**config.mk**
```make
export PLATFORM = ihp-sg13g2
export DESIGN_NAME = bus_arbiter_4_flat
export DESIGN_NICKNAME = d
export VERILOG_FILES = /design/src/rtl/bus_arbiter_4_pkg.sv /design/src/rtl/bus_arbiter_4_if.sv /design/src/rtl/bus_arbiter_4_pick.sv /design/src/rtl/bus_arbiter_4.sv /design/src/flat_wrapper.sv
export SDC_FILE = /design/constraint.sdc
export NUM_CORES = 1
export LEC_CHECK = 0
export BUFFER_PORTS_ARGS = -buffer_cell sg13g2_buf_2
export CAP_MARGIN = 20
export CORE_AREA = 18 18 81 84
export DETAILED_ROUTE_END_ITERATION = 12
export DIE_AREA = 0 0 99 102
export SETUP_SLACK_MARGIN = 0.5
export SLEW_MARGIN = 5
export SYNTH_ARGS = -nofsm -noshare
export SYNTH_HDL_FRONTEND = slang
export SYNTH_SLANG_ARGS = --single-unit
export TNS_END_PERCENT = 20
```
**constraint.sdc**
```tcl
create_clock -name clk -period 3.1 [get_ports clk]
set_input_delay 0.155 -clock clk [delete_from_list [all_inputs] [get_ports clk]]
set_output_delay 0.155 -clock clk [all_outputs]
set_load 0.01 [all_outputs]
```
**src/rtl/bus_arbiter_4_pkg.sv**
```systemverilog
// ----------------------------------------------------------------------------
// bus_arbiter_4_pkg
// Shared types and constants for the four-requester bus arbiter.
//   arb_state_t   : FSM state encoding (IDLE / GRANT / GAP)
//   MODE_FIXED/RR : values of the mode input
//   id_to_onehot  : converts a requester index into a one-hot grant vector
// ----------------------------------------------------------------------------
package bus_arbiter_4_pkg;

    localparam int NUM_REQ = 4;

    typedef enum logic [1:0] {
        ST_IDLE  = 2'd0,
        ST_GRANT = 2'd1,
        ST_GAP   = 2'd2
    } arb_state_t;

    localparam logic MODE_FIXED = 1'b0;
    localparam logic MODE_RR    = 1'b1;

    function automatic logic [NUM_REQ-1:0] id_to_onehot(input logic [1:0] id);
        logic [NUM_REQ-1:0] base;
        base         = {{(NUM_REQ-1){1'b0}}, 1'b1};
        id_to_onehot = base << id;
    endfunction

endpackage

```
**src/rtl/bus_arbiter_4_if.sv**
```systemverilog
// ----------------------------------------------------------------------------
// bus_arbiter_4_if
// Request/grant bundle between the requesting agents and the arbiter.
//   req[3:0]      : request vector, bit i = requester i
//   mode          : 0 = fixed priority, 1 = round-robin
//   grant[3:0]    : one-hot grant
//   grant_id[1:0] : binary index of the grantee (drives the resource mux)
//   grant_valid   : OR of grant
//   timeout       : one-cycle pulse when the hold limit revokes a grant
// Modports: master = requester side, slave = arbiter side.
// ----------------------------------------------------------------------------
interface bus_arbiter_4_if;

    logic [3:0] req;
    logic       mode;
    logic [3:0] grant;
    logic [1:0] grant_id;
    logic       grant_valid;
    logic       timeout;

    modport master (
        output req,
        output mode,
        input  grant,
        input  grant_id,
        input  grant_valid,
        input  timeout
    );

    modport slave (
        input  req,
        input  mode,
        output grant,
        output grant_id,
        output grant_valid,
        output timeout
    );

endinterface

```
**src/rtl/bus_arbiter_4_pick.sv**
```systemverilog
// ----------------------------------------------------------------------------
// bus_arbiter_4_pick
// Combinational winner selection for the four-requester arbiter.
//   i_req[3:0]     : current request vector
//   i_mode         : MODE_FIXED -> highest set index wins
//                    MODE_RR    -> first set bit scanning up from last_id+1
//   i_last_id[1:0] : index of the most recently released grantee
//   o_win_id[1:0]  : winning index (meaningful only when o_win_any=1)
//   o_win_any      : at least one request is present
// ----------------------------------------------------------------------------
module bus_arbiter_4_pick
    import bus_arbiter_4_pkg::*;
(
    input  logic [3:0] i_req,
    input  logic       i_mode,
    input  logic [1:0] i_last_id,
    output logic [1:0] o_win_id,
    output logic       o_win_any
);

    logic [1:0] w_start;
    logic [7:0] w_req_dbl;
    logic [3:0] w_rot;
    logic [1:0] w_fix_id;
    logic [1:0] w_rr_off;

    // Doubling the vector lets a plain part-select perform the rotation:
    // w_rot[k] = i_req[(w_start + k) mod 4].
    assign w_start   = i_last_id + 2'd1;
    assign w_req_dbl = {i_req, i_req};
    assign w_rot     = w_req_dbl[w_start +: 4];

    // Fixed priority: later iterations overwrite, so the highest set index wins.
    always_comb begin
        w_fix_id = 2'd0;
        for (int i = 0; i < NUM_REQ; i++) begin
            if (i_req[i]) begin
                w_fix_id = 2'(i);
            end
        end
    end

    // Round-robin: scan downward so the lowest set offset wins.
    always_comb begin
        w_rr_off = 2'd0;
        for (int k = NUM_REQ - 1; k >= 0; k--) begin
            if (w_rot[k]) begin
                w_rr_off = 2'(k);
            end
        end
    end

    assign o_win_id  = (i_mode == MODE_RR) ? (w_start + w_rr_off) : w_fix_id;
    assign o_win_any = |i_req;

endmodule

```
**src/rtl/bus_arbiter_4.sv**
```systemverilog
// ----------------------------------------------------------------------------
// bus_arbiter_4
// Four-requester arbiter for one shared resource. A grant is held until the
// owner drops its request or until MAX_HOLD cycles have elapsed, and every
// grant is followed by one dead (GAP) cycle for bus turnaround.
//   clk     : system clock, rising edge
//   rst     : asynchronous, active-high reset
//   arb_bus : bus_arbiter_4_if.slave (req, mode in; grant, grant_id,
//             grant_valid, timeout out - all outputs registered)
// Parameters:
//   MAX_HOLD : max consecutive grant cycles, 0 disables the limit
//   HOLD_W   : hold counter width, 2**HOLD_W must exceed MAX_HOLD
//
// state    | meaning
// ---------+-----------------------------------------------------------
// ST_IDLE  | no grant, no request seen; arbitrate every cycle
// ST_GRANT | grant asserted to r_grant_id; watch release / hold limit
// ST_GAP   | single dead cycle after a grant; arbitrate for the next one
// ----------------------------------------------------------------------------
module bus_arbiter_4
    import bus_arbiter_4_pkg::*;
#(
    parameter int MAX_HOLD = 8,
    parameter int HOLD_W   = 4
) (
    input  logic            clk,
    input  logic            rst,
    bus_arbiter_4_if.slave  arb_bus
);

    localparam logic [HOLD_W-1:0] LP_MAX_HOLD = HOLD_W'(MAX_HOLD);
    localparam logic [HOLD_W-1:0] LP_HOLD_SAT = {HOLD_W{1'b1}};
    localparam logic [HOLD_W-1:0] LP_HOLD_ONE = HOLD_W'(1);

    arb_state_t        r_state;
    logic [3:0]        r_grant;
    logic [1:0]        r_grant_id;
    logic [HOLD_W-1:0] r_hold_cnt;
    logic [1:0]        r_last_id;
    logic              r_timeout;

    arb_state_t        w_state_nxt;
    logic [3:0]        w_grant_nxt;
    logic [1:0]        w_grant_id_nxt;
    logic [HOLD_W-1:0] w_hold_nxt;
    logic [1:0]        w_last_id_nxt;
    logic              w_timeout_nxt;

    logic [1:0]        w_win_id;
    logic              w_win_any;
    logic              w_owner_req;
    logic              w_hold_expire;
    logic              w_release;

    bus_arbiter_4_pick u_pick (
        .i_req     (arb_bus.req),
        .i_mode    (arb_bus.mode),
        .i_last_id (r_last_id),
        .o_win_id  (w_win_id),
        .o_win_any (w_win_any)
    );

    // Only the current owner's request bit matters while granted; other
    // requesters and mode changes cannot preempt.
    assign w_owner_req   = arb_bus.req[r_grant_id];
    assign w_hold_expire = (MAX_HOLD != 0) && (r_hold_cnt == LP_MAX_HOLD);
    assign w_release     = !w_owner_req || w_hold_expire;

    always_ff @(posedge clk or posedge rst) begin
        if (rst) begin
            r_state    <= ST_IDLE;
            r_grant    <= 4'b0000;
            r_grant_id <= 2'd0;
            r_hold_cnt <= '0;
            r_last_id  <= 2'd3;
            r_timeout  <= 1'b0;
        end else begin
            r_state    <= w_state_nxt;
            r_grant    <= w_grant_nxt;
            r_grant_id <= w_grant_id_nxt;
            r_hold_cnt <= w_hold_nxt;
            r_last_id  <= w_last_id_nxt;
            r_timeout  <= w_timeout_nxt;
        end
    end

    always_comb begin
        w_state_nxt = r_state;
        case (r_state)
            ST_IDLE, ST_GAP: begin
                w_state_nxt = w_win_any ? ST_GRANT : ST_IDLE;
            end
            ST_GRANT: begin
                if (w_release) begin
                    w_state_nxt = ST_GAP;
                end
            end
            default: begin
                w_state_nxt = ST_IDLE;
            end
        endcase
    end

    always_comb begin
        w_grant_nxt    = r_grant;
        w_grant_id_nxt = r_grant_id;
        w_hold_nxt     = r_hold_cnt;
        w_last_id_nxt  = r_last_id;
        w_timeout_nxt  = 1'b0;
        case (r_state)
            ST_IDLE, ST_GAP: begin
                if (w_win_any) begin
                    w_grant_nxt    = id_to_onehot(w_win_id);
                    w_grant_id_nxt = w_win_id;
                    w_hold_nxt     = LP_HOLD_ONE;
                end else begin
                    w_grant_nxt    = 4'b0000;
                end
            end
            ST_GRANT: begin
                if (w_release) begin
                    w_grant_nxt   = 4'b0000;
                    w_last_id_nxt = r_grant_id;
                    // A dropped request takes precedence: the pulse only
                    // marks grants the owner still wanted.
                    w_timeout_nxt = w_owner_req && w_hold_expire;
                end else if (r_hold_cnt != LP_HOLD_SAT) begin
                    w_hold_nxt    = r_hold_cnt + LP_HOLD_ONE;
                end
            end
            default: begin
                w_grant_nxt = 4'b0000;
            end
        endcase
    end

    assign arb_bus.grant       = r_grant;
    assign arb_bus.grant_id    = r_grant_id;
    assign arb_bus.grant_valid = |r_grant;
    assign arb_bus.timeout     = r_timeout;

endmodule

```
**src/flat_wrapper.sv**
```systemverilog
// flat-port wrapper written by rule: the top's interface ports become plain ports
module bus_arbiter_4_flat import bus_arbiter_4_pkg::*;
#(
    parameter int MAX_HOLD = 8,
    parameter int HOLD_W   = 4
)
  (clk, rst, arb_bus_req, arb_bus_mode, arb_bus_grant, arb_bus_grant_id, arb_bus_grant_valid, arb_bus_timeout);
  bus_arbiter_4_if arb_bus_i ();
  input  logic clk;
  input  logic rst;
  input wire logic [$bits(arb_bus_i.req)-1:0] arb_bus_req;
  input wire logic [$bits(arb_bus_i.mode)-1:0] arb_bus_mode;
  output wire logic [$bits(arb_bus_i.grant)-1:0] arb_bus_grant;
  output wire logic [$bits(arb_bus_i.grant_id)-1:0] arb_bus_grant_id;
  output wire logic [$bits(arb_bus_i.grant_valid)-1:0] arb_bus_grant_valid;
  output wire logic [$bits(arb_bus_i.timeout)-1:0] arb_bus_timeout;
  assign arb_bus_i.req = arb_bus_req;
  assign arb_bus_i.mode = arb_bus_mode;
  assign arb_bus_grant = arb_bus_i.grant;
  assign arb_bus_grant_id = arb_bus_i.grant_id;
  assign arb_bus_grant_valid = arb_bus_i.grant_valid;
  assign arb_bus_timeout = arb_bus_i.timeout;
  bus_arbiter_4 #(.MAX_HOLD(MAX_HOLD), .HOLD_W(HOLD_W)) u_core (.clk(clk), .rst(rst), .arb_bus(arb_bus_i));
endmodule
```
# Word-level counts from Yosys, hierarchy flattened

Index checks and enable logic that the tools add are counted.

Bits in registers: 15
Input port bits: 7

Add/subtract/negate cells: 3
Order comparisons: 1
Eq/ne operators: 8
Shift-type cells: 2
Multiplexer cells: 22
Reduce and logical (&&, ||, !) cells: 11

Operators with widths:

| operator                                                   | number |
|---|---|
| two-way mux 4 bit                                          | 5 |
| two-way mux 2 bit                                          | 8 |
| one-hot mux 4 bit (2 select lines)                         | 2 |
| OR reduction 4 bit                                         | 2 |
| variable part select 8 x 3 -> 4 bit                        | 1 |
| != test 2 x 1 -> 1 bit, second input constant              | 3 |
| two-way mux 1 bit                                          | 5 |
| adder 4 x 1 -> 4 bit, second input constant                | 1 |
| == test 4 bit, second input constant                       | 1 |
| != test 4 bit, second input constant                       | 1 |
| one-hot mux 2 bit (2 select lines)                         | 1 |
| AND reduction 2 bit                                        | 2 |
| AND reduction 4 bit                                        | 1 |
| left shift 1 x 2 -> 4 bit, first input constant            | 1 |
| less-than comparator 2 x 3 -> 1 bit, second input constant | 1 |
| adder 2 x 1 -> 2 bit, second input constant                | 1 |
| adder 2 bit                                                | 1 |
| binary-select mux 1 bit (select 2 bit)                     | 1 |
| == test 2 x 1 -> 1 bit, second input constant              | 1 |
| == test 2 bit, second input constant                       | 1 |
| zero test 2 bit                                            | 1 |
| != test 2 bit, second input constant                       | 1 |
| nonzero test 2 bit                                         | 1 |
| OR reduction 2 bit                                         | 1 |
| other kinds (3)                                            | 3 |

# Depth between registers and ports, before layout

Gate-level depths: netlist (run 1).

Word-level depth: 11
Mapped depth: 6
Depth with buffers taken out: 5

# Modules after synthesis

From an unflattened synthesis (run 1), not the netlist that was laid out.

Cells, all modules: 100
Area, all modules: 1591.1 sq um

By module, submodules not included:

| module             | instances | cells each | area each (sq um) |
|---|---|---|---|
| bus_arbiter_4      | 1         | 74         | 1349.8 |
| bus_arbiter_4_pick | 1         | 26         | 241.3 |

# Worst setup path before layout (run 1)

No wires, ideal clock.

Kind: register to register
From: register u_core.r_grant_id[0], in the netlist u_core.arb_bus.grant_id[0]
To: register u_core.r_hold_cnt[0]
Setup time: 122 ps
Arrival: 945 ps
Required time: 2978 ps
Slack: 2034 ps
Cell stages (with the launch flop): 7
Buffers on the path: 1
Clock period less this slack: 1066 ps
Cell sequence: dfrbpq_1 mux4_1 and2_2 and2_1 buf_8 or2_1 mux2_1

Word-level cells in the longest chain between the ends: 6

Ends and longest elaborated chain:

| what                                    | line                | text |
|---|---|---|
| from (decl)                             | bus_arbiter_4.sv:37 | `logic [1:0] r_grant_id;` |
| from (signal assigned)                  | bus_arbiter_4.sv:80 | `r_grant_id <= w_grant_id_nxt;` |
| binary-select mux 1 bit (select 2 bit)  | bus_arbiter_4.sv:65 | `assign w_owner_req = arb_bus.req[r_grant_id];` |
| two-way mux 1 bit (not written as such) | bus_arbiter_4.sv:65 |  |
| zero test 1 bit                         | bus_arbiter_4.sv:67 | `assign w_release = !w_owner_req \|\| w_hold_expire;` |
| logical OR 1 bit                        | bus_arbiter_4.sv:67 |  |
| != test 2 bit (no line)                 | --                  |  |
| AND reduction 4 bit (no line)           | --                  |  |
| to (signal assigned)                    | bus_arbiter_4.sv:81 | `r_hold_cnt <= w_hold_nxt;` |
| to (decl)                               | bus_arbiter_4.sv:38 | `logic [HOLD_W-1:0] r_hold_cnt;` |

No other way between the ends. The select of a mux whose other input is x is not followed.
A chain may end at the register's enable or synchronous reset.

# Worst setup path after layout (run 1)

Ends and elaborated chain as after synthesis.

==> summary.md, run 1 <==
| Metric | Value |
|---|---|
| R2R cell count | `5` |
| DR vias | `682` |
| Routed wl Metal3 | `1.064 mm` |
| I/O Buffers | `14` |
| CTS tree | `done` |
| DIE AREA | `0.01010 mm²` |
| R2R setup slack | `2.01 ns` |
| # DRC | `0` |
| Largest net degree at the start of global routing | `9` |
| CP required | `3.16 ns` |
| Post-DP HPWL | `1.992 mm` |
| Maximum VDD drop | `0.002504 V` |
| RSZ-0062 raised after global routing | `no` |
| GPL Wtd Cong | `0.5005` |
| Post CTS Setup Buffer Count | `0` |
| Share of layout cells above drive strength 1 | `0.2110` |
| Initial core utilization | `0.3674` |
| Die H | `102 µm` |
| DR WL Metal4 | `68 µm` |
| Reg-to-reg startpoint | `u_core.arb_bus.grant_id[0]$_DFFE_PP0P_` |
| Wirelength per Cell | `23.94 µm` |
| Final worst-path cycle share | `0.3521` |
| First-pass GRT wire length | `4.327 mm` |
| Critical Path End | `u_core.r_hold_cnt[0]$_DFFE_PP0P_` |
| Register Area | `734.8 µm²` |
| Register bit total from synthesis | `15` |
| Initial antenna violation count | `0` |
| Least-Margin Pin Slew | `0.2633 ns` |
| Crit end category | `register` |
| Nets | `117` |
| Post-synthesis cell type count | `24` |
| Final Hold Viols | `0` |
| Fmax | `0.9162 GHz` |
| Post-cts resize count | `0` |
| Tmin final | `1.092 ns` |
| Crit start category | `register` |
| Initial drt markers | `49` |
| CTS Root Cell | `buf_2` |
| CTS clock-pin slew for the worst setup and hold paths | `0.05 ns` |
| Area grow syn2layout | `11.45%` |
| Crit-path max FO | `8` |
| Fin. max-slew vios | `0` |
| GRT Util Overall | `0.04036` |
| Num rows | `17` |
| Tap cell count | `0` |
| Via/cell ratio | `6.257` |
| Yosys Warn Count | `1` |
| Number of global-route vias before repair | `699` |
| Slew margin rel. | `0.8950` |
| Reg2reg end | `u_core.r_hold_cnt[0]$_DFFE_PP0P_` |
| Later-pin clock latency in the skew report | `0.18 ns` |
| P_leak | `152.7 nW` |
| PwrDens | `412.0 mW/mm²` |
| Synth Area per Inst | `16.74 µm²` |
| ANT cells | `0` |
| Sink Count | `15` |
| Core area | `0.004010 mm²` |
| Arr. time, crit path | `1.15 ns` |
| Filler Cells Inserted | `259` |
| DR pass1 iterations | `4` |
| Critical path startpoint | `u_core.arb_bus.grant_id[0]$_DFFE_PP0P_` |
| Metal2 Routed Length | `1.478 mm` |
| Post-CTS Hold Buffers | `0` |
| Max-fanout violation count | `0` |
| Post-synthesis sequential area ratio | `0.4988` |
| Max-cap viol count | `0` |
| Routed WL | `2.610 mm` |
| Primary FF master, synth | `dfrbpq_1` |
| Global route total overflow | `0` |
| I/O pins | `15` |
| Multi-input gate area | `682.2 µm²` |
| Outcome | `finished clean` |
| Clock Path Buffers | `2` |
| Final setup viols | `0` |
| H-tree depth | `2` |
| Crit Path Category | `reg2reg` |
| Clk_skew | `0.005299 ns` |
| Total negative slack | `0 ns` |
| TritonCTS buffer count | `5` |
| Die Wd | `99 µm` |
| Final ANT Viol Nets | `0` |
| Mapped Area | `0.001473 mm²` |
| Fin util | `0.4095` |
| Syn Inst Count | `88` |
| Mapped Nets | `95` |
| HP Class | `reg2reg` |
critical path: stages, from the launching register on:
cell and delay, ns:
dfrbpq_1 0.23, mux4_1 0.25, and2_2 0.11, and2_1 0.14, or2_1 0.13, mux2_1 0.11
logic make-up (layout without fill, tap and decap cells):
kind of cell    Yosys count  in the layout  synth area share
compound gates           24             24            0.1675
xor+xnor                  1              1          0.009852
buf+inv                   7             28           0.03818
flops                    15             15            0.4988
mux                       4              4           0.06281
simple gates             37             37            0.2229
synth_stat cells (all sizes together) (2+ instances only):
| library cell | instances | area, µm² |
|---|---|---|
| dfrbpq | 15 | 734.8 |
| nand2 | 11 | 79.83 |
| o21ai | 10 | 90.72 |
| a21oi | 8 | 78.02 |
| inv | 6 | 32.66 |
| nor2 | 6 | 43.55 |
| a21o | 5 | 63.50 |
| nand2b | 5 | 45.36 |
| and2 | 4 | 38.10 |
| mux2 | 3 | 54.43 |
| nor2b | 3 | 27.22 |
| or2 | 2 | 18.14 |
| or4 | 2 | 30.84 |
stage by stage:
step / instance area [µm²] / cells / power (mW) / worst slack, ns / hold slack [ns]
floorplan: 1473 / 88 / 0.5474 / 2.034 / 0.2946
global placement: 1591 / 103 / 0.6015 / 2.057 / 0.2911
detailed placement: 1591 / 103 / 0.6081 / 2.020 / 0.2871
CTS: 1642 / 109 / 0.6834 / 2.008 / 0.2999
global route: 1642 / 109 / 0.7230 / 1.915 / 0.3277
finish: 1642 / 109 / 0.6766 / 2.008 / 0.2979
per-layer routing:
layer | GRT usage | part of all wire
Metal5 | 0 | 0
Metal4 | 0 | 0.026
Metal3 | 0.05834 | 0.41
Metal2 | 0.1081 | 0.57
worst min path at each step:
stage	startpoint	endpoint	slack [ns]	cells past startpoint
floorplan	u_core.arb_bus.grant[3]$_DFFE_PP0P_	u_core.arb_bus.grant[3]$_DFFE_PP0P_	0.29	2
global placement	u_core.arb_bus.grant[2]$_DFFE_PP0P_	u_core.arb_bus.grant[2]$_DFFE_PP0P_	0.29	2
detailed placement	u_core.arb_bus.grant[2]$_DFFE_PP0P_	u_core.arb_bus.grant[2]$_DFFE_PP0P_	0.29	2
CTS	u_core.arb_bus.grant[2]$_DFFE_PP0P_	u_core.arb_bus.grant[2]$_DFFE_PP0P_	0.30	2
global route	u_core.arb_bus.grant[2]$_DFFE_PP0P_	u_core.arb_bus.grant[2]$_DFFE_PP0P_	0.33	2
finish	u_core.arb_bus.grant[2]$_DFFE_PP0P_	u_core.arb_bus.grant[2]$_DFFE_PP0P_	0.30	2
final cells by class:
type,count,area share
clock buffers,5,0.02762
clock inverters,1,0.003315
inverters,6,0.01989
multi-input cells,66,0.4155
flip-flops and latches,15,0.4475
repair buffers,16,0.08619
state kept, by name, indices dropped and copies added (netlist names):
name	count
u_core.arb_bus.grant_id	2
u_core.r_hold_cnt	4
u_core.arb_bus.timeout	1
u_core.arb_bus.grant	4
u_core.r_state	2
u_core.r_last_id	2
power by group:
group	switching, mW	internal [mW]	total [mW]
clock	0.0407	0.0327	0.0736
sequential	0.0442	0.356	0.400
combinational	0.0960	0.107	0.203
total	0.181	0.495	0.677
layout by cell type (no fill, tap or decap), types with 2 or more instances in the layout:
cell type	count
dfrbpq_1	15
nor2_1	6
or2_1	2
nor2b_1	3
buf_2	19
o21ai_1	10
nand2_1	11
a21o_1	5
a21oi_1	7
mux2_1	3
nand2b_1	5
inv_1	7
buf_1	2
and2_1	3
Note: power is estimated with default switching activity, not from simulation.
==> inputs of run 2 (changes only) <==
Clock period 3.1 ns to 1.1 ns, I/O delays scaled along.
==> summary.md, run 2 (synthesized netlist as in run 1, its figures left out) <==
| Metric | Value |
|---|---|
| Routed WL | `2.561 mm` |
| GRT Util Overall | `0.03963` |
| P_leak | `147.3 nW` |
| Nets | `129` |
| RSZ-0062 raised after global routing | `yes` |
| Final worst-path cycle share | `0.8965` |
| P_int | `1.519 mW` |
| Arr. time, crit path | `1.06 ns` |
| DIE AREA | `0.01010 mm²` |
| Max-cap viol count | `0` |
| Seq pwr share | `0.541` |
| Fin. max-slew vios | `0` |
| Fmax | `1.014 GHz` |
| Max-fanout violation count | `0` |
| Maximum VDD drop | `0.005106 V` |
| Crit-path max FO | `4` |
| Most frequent cells in the layout | `buf_2 (21), dfrbpq_1 (13), buf_1 (12)` |
| Post-DP HPWL | `1.918 mm` |
| Switching part of the total | `0.2636` |
| HP Class | `in2async` |
| Number of global-route vias before repair | `702` |
| Sink Count | `15` |
| CTS clock-pin slew for the worst setup and hold paths | `0.05 ns` |
| Crit start category | `register` |
| Outcome | `finished clean` |
| DR pass1 iterations | `4` |
| Total negative slack | `0 ns` |
| Largest net degree at the start of global routing | `9` |
| Least-Margin Pin Slew | `0.2079 ns` |
| Global route total overflow | `0` |
| GPL Wtd Cong | `0.5327` |
| CTS tree | `done` |
| Final setup viols | `0` |
| Tmin final | `0.9861 ns` |
| H-tree depth | `2` |
| Total power | `2.063 mW` |
| Later-pin clock latency in the skew report | `0.18 ns` |
| Logic pwr share | `0.344` |
| R2R setup slack | `0.11 ns` |
| WHS | `0.2401 ns` |
| Initial drt markers | `82` |
| Die Wd | `99 µm` |
| Final Hold Viols | `0` |
| I/O Buffers | `14` |
| CP required | `1.17 ns` |
| Commonest non-fill, non-tap cell in the layout | `buf_2` |
| Final ANT Viol Nets | `0` |
| I/O pins | `15` |
| Num rows | `17` |
| Clk_skew | `0.004287 ns` |
| ANT cells | `0` |
| Initial antenna violation count | `0` |
| DR vias | `697` |
| Clock power frac | `0.116` |
| P_sw | `543.9 µW` |
| Initial core utilization | `0.3674` |
| Via/cell ratio | `5.667` |
| Wirelength per Cell | `20.82 µm` |
| PwrDens | `1150 mW/mm²` |
| Fin util | `0.4475` |
| Share of layout cells above drive strength 1 | `0.2602` |
| Worst setup margin | `0.1139 ns` |
| Core area | `0.004010 mm²` |
| CTS Root Cell | `buf_2` |
| TritonCTS buffer count | `5` |
| Area grow syn2layout | `21.80%` |
| Tap cell count | `0` |
| Crit end category | `register` |
| DP Worst Slack | `0.05376 ns` |
| # DRC | `0` |
| Die H | `102 µm` |
| Slew margin rel. | `0.9171` |
| Crit Path Category | `reg2reg` |
| Clock Path Buffers | `2` |
| First-pass GRT wire length | `4.284 mm` |
run 2: final timing paths:
| kind | from | end | depth (start not counted) |
|---|---|---|---|
| worst max-delay path | u_core.arb_bus.grant_id[0]$_DFFE_PP0P_ | u_core.r_hold_cnt[0]$_DFFE_PP0P_ | 6 |
| worst min-delay path | rst | u_core.arb_bus.grant[3]$_DFFE_PP0P_ | 2 |
| worst max register to register | u_core.arb_bus.grant_id[0]$_DFFE_PP0P_ | u_core.r_hold_cnt[0]$_DFFE_PP0P_ | 6 |
| worst min register to register | u_core.arb_bus.grant[1]$_DFFE_PP0P_ | u_core.arb_bus.grant[1]$_DFFE_PP0P_ | 2 |
| max in group asynchronous | rst | u_core.r_state[1]$_DFFE_PP0P_ | 3 |
| min in group clk | arb_bus_req[3] | u_core.r_hold_cnt[2]$_DFFE_PP0P_ | 4 |
run 2: stage by stage:
| step | std cells | area, µm² |
|---|---|---|
| 3_5_place_dp | 105 | 1609 |
| 3_3_place_gp | 105 | 1609 |
| 2_1_floorplan | 88 | 1475 |
| 4_1_cts | 120 | 1744 |
| 5_1_grt | 123 | 1794 |
| 6_report | 123 | 1794 |
run 2: power by group through the flow:
stage / Sequential, mW / Clock, mW / Combinational, mW
after floorplan: 1.12 / 0 / 0.421
after global placement: 1.13 / 0 / 0.579
after detailed placement: 1.13 / 0 / 0.593
after CTS: 1.12 / 0.240 / 0.675
after global routing: 1.14 / 0.274 / 0.796
final: 1.12 / 0.239 / 0.709
run 2: cell type report:
type,instances,area [µm²]
fill,247,2215
sequential,15,738.5
multi-input combinational,66,693.1
timing repair buffer,28,264.9
clock buffer,7,59.88
inverter,6,32.66
clock inverter,1,5.443
run 2: repair_timing:
action                     CTS  global route
setup endpoints to repair   16            18
pin swaps                    2             5
gates resized for setup      1             5
setup buffers                7             3
hold buffers                 0             0
run 2: routing by layer:
layer | vias up | GRT usage | wire, µm
Metal5 | - | 0 | 0
Metal2 | 305 | 0.1044 | 1465
Metal1 | 382 | - | -
Metal3 | 10 | 0.05871 | 1052
Metal4 | 0 | 0 | 43
run 2: critical path: stages, from the launching register on:
cell and delay [ns]:
dfrbpq_2 0.20, mux4_1 0.21, and2_2 0.11, and2_2 0.12
buf_1 0.08, o21ai_1 0.05, mux2_1 0.11
==> inputs of run 3 (changes only) <==
Settings changed: CORE_AREA 18 18 81 84 to 20 20 83 86, DIE_AREA 0 0 99 102 to 0 0 103 106.
==> summary.md, run 3 (synthesized netlist as in run 1, its figures left out) <==
| Metric | Value |
|---|---|
| Outcome | `finished clean` |
| Area grow syn2layout | `19.83%` |
| Fin. max-slew vios | `0` |
| Total negative slack | `0 ns` |
| GR Util Metal3 | `0.04806` |
| DR vias | `702` |
| # DRC | `0` |
| Fin util | `0.4678` |
| Final ANT Viol Nets | `0` |
| Sink Count | `15` |
| H-tree depth | `2` |
| Worst path slowest cell | `mux4_1` |
| Global route total overflow | `0` |
| DR pass1 iterations | `4` |
| Wirelength per Cell | `21.83 µm` |
| PwrDens | `1155 mW/mm²` |
| Tap cell count | `0` |
| Fmax | `1.026 GHz` |
| GR Util Metal2 | `0.1007` |
| Clock Path Buffers | `2` |
| WHS | `0.2353 ns` |
| Routed WL | `2.685 mm` |
| P_leak | `132.3 nW` |
| CTS tree | `done` |
| Via/cell ratio | `5.707` |
| Commonest non-fill, non-tap cell in the layout | `buf_2` |
| Crit Path Category | `reg2reg` |
| ANT cells | `0` |
| Core area | `0.003774 mm²` |
| Max-cap viol count | `0` |
| CP peak stage delay | `0.24 ns` |
| Arr. time, crit path | `1.04 ns` |
| HP Class | `in2async` |
| CTS clock-pin slew for the worst setup and hold paths | `0.05 ns` |
| Initial antenna violation count | `0` |
| Max-fanout violation count | `0` |
| Number of global-route vias before repair | `653` |
| Die Wd | `103 µm` |
| Post-CTS Hold Buffers | `0` |
| Initial core utilization | `0.3904` |
| Initial drt markers | `21` |
| Least-Margin Pin Slew | `0.2237 ns` |
| Final setup viols | `0` |
| TritonCTS buffer count | `5` |
| R2R setup slack | `0.13 ns` |
| Slew margin rel. | `0.9108` |
| Nets | `129` |
| GPL Wtd Cong | `0.4591` |
| RSZ-0062 raised after global routing | `yes` |
| I/O Buffers | `14` |
| GRT Util Overall | `0.03516` |
| Maximum VDD drop | `0.007264 V` |
| Global route hottest layer | `Metal2` |
| Critical path startpoint | `u_core.arb_bus.grant_id[0]$_DFFE_PP0P_` |
| Clk_skew | `0.005067 ns` |
| Most frequent cells in the layout | `buf_2 (22), buf_1 (13), dfrbpq_1 (13)` |
| CP required | `1.17 ns` |
| R2R cell count | `5` |
| Share of layout cells above drive strength 1 | `0.2602` |
| Crit start category | `register` |
| Critical Path End | `u_core.r_hold_cnt[0]$_DFFE_PP0P_` |
| Crit-path max FO | `6` |
| Metal4 usage | `0` |
| Final Hold Viols | `0` |
| DIE AREA | `0.01092 mm²` |
| CTS Root Cell | `buf_2` |
| Reg2reg end | `u_core.r_hold_cnt[0]$_DFFE_PP0P_` |
| Largest net degree at the start of global routing | `9` |
| Placed cell areas | `0.001609 mm²` |
| Post-DP HPWL | `2.026 mm` |
| Final worst-path cycle share | `0.8862` |
| Worst-path cell chain | `mux4_1 -> and2_2 -> and2_2 -> or2_1 -> mux2_1` |
| Filler Cells Inserted | `238` |
| Reg-to-reg startpoint | `u_core.arb_bus.grant_id[0]$_DFFE_PP0P_` |
| Later-pin clock latency in the skew report | `0.18 ns` |
| Num rows | `16` |
| Die H | `106 µm` |
| Post-route cell area | `0.001765 mm²` |
| Total power | `2.040 mW` |
| Crit path top cell by count | `and2_2` |
| Tmin final | `0.9748 ns` |
| Crit end category | `register` |
| I/O pins | `15` |
| First-pass GRT wire length | `4.060 mm` |
-- run 3: layer usage --
layer / wire [µm] / vias to the layer above
Metal1: - / 384
Metal2: 1621 / 303
Metal3: 1015 / 15
Metal4: 49 / 0
Metal5: 0 / -
-- run 3: worst min-delay path by stage --
| stage | start | to | slack, ns | depth (start not counted) |
|---|---|---|---|---|
| after global placement | u_core.arb_bus.timeout$_DFF_PP0_ | arb_bus_timeout | 0.29 | 1 |
| final | rst | u_core.arb_bus.grant[1]$_DFFE_PP0P_ | 0.24 | 2 |
| after CTS | rst | u_core.arb_bus.grant[1]$_DFFE_PP0P_ | 0.24 | 2 |
| after global routing | rst | u_core.r_hold_cnt[1]$_DFFE_PP0P_ | 0.25 | 2 |
| after detailed placement | u_core.arb_bus.timeout$_DFF_PP0_ | arb_bus_timeout | 0.28 | 1 |
| after floorplan | u_core.arb_bus.timeout$_DFF_PP0_ | arb_bus_timeout | 0.22 | 0 |
-- run 3: what timing repair did --
item / in CTS / in global routing
hold endpoints to repair: 0 / 0
setup buffers: 9 / 1
cloned: 0 / 0
resized for setup: 3 / 4
pin swaps: 4 / 0
setup endpoints to repair: 16 / 18
-- run 3: area by class of cell --
| class | instances | area (µm²) | area share |
|---|---|---|---|
| Clock inverter | 1 | 5.443 | 0.003083 |
| Multi-Input combinational cell | 66 | 694.9 | 0.3936 |
| Sequential cell | 15 | 738.5 | 0.4183 |
| Clock buffer | 7 | 59.88 | 0.03392 |
| Inverter | 6 | 32.66 | 0.01850 |
| Timing Repair Buffer | 28 | 234.1 | 0.1326 |
-- run 3: worst max-delay path, delay by kind of cell, from the launching register on --
family / cells / cell delay, ns
DFF: 1 / 0.20
muxes: 2 / 0.35
and+or+nand+nor: 3 / 0.32
-- run 3: per-stage QoR --
step | setup WS, ns | cells
2_1_floorplan | 0.08221 | 88
3_3_place_gp | 0.09398 | 105
3_5_place_dp | 0.05157 | 105
4_1_cts | 0.1309 | 122
5_1_grt | 0.08280 | 123
6_report | 0.1252 | 123
-- run 3: power by group --
part / switching, mW / internal [mW] / total [mW]
registers: 0.114 / 1.01 / 1.12
logic: 0.317 / 0.365 / 0.682
clock network: 0.122 / 0.113 / 0.235
total: 0.553 / 1.49 / 2.04
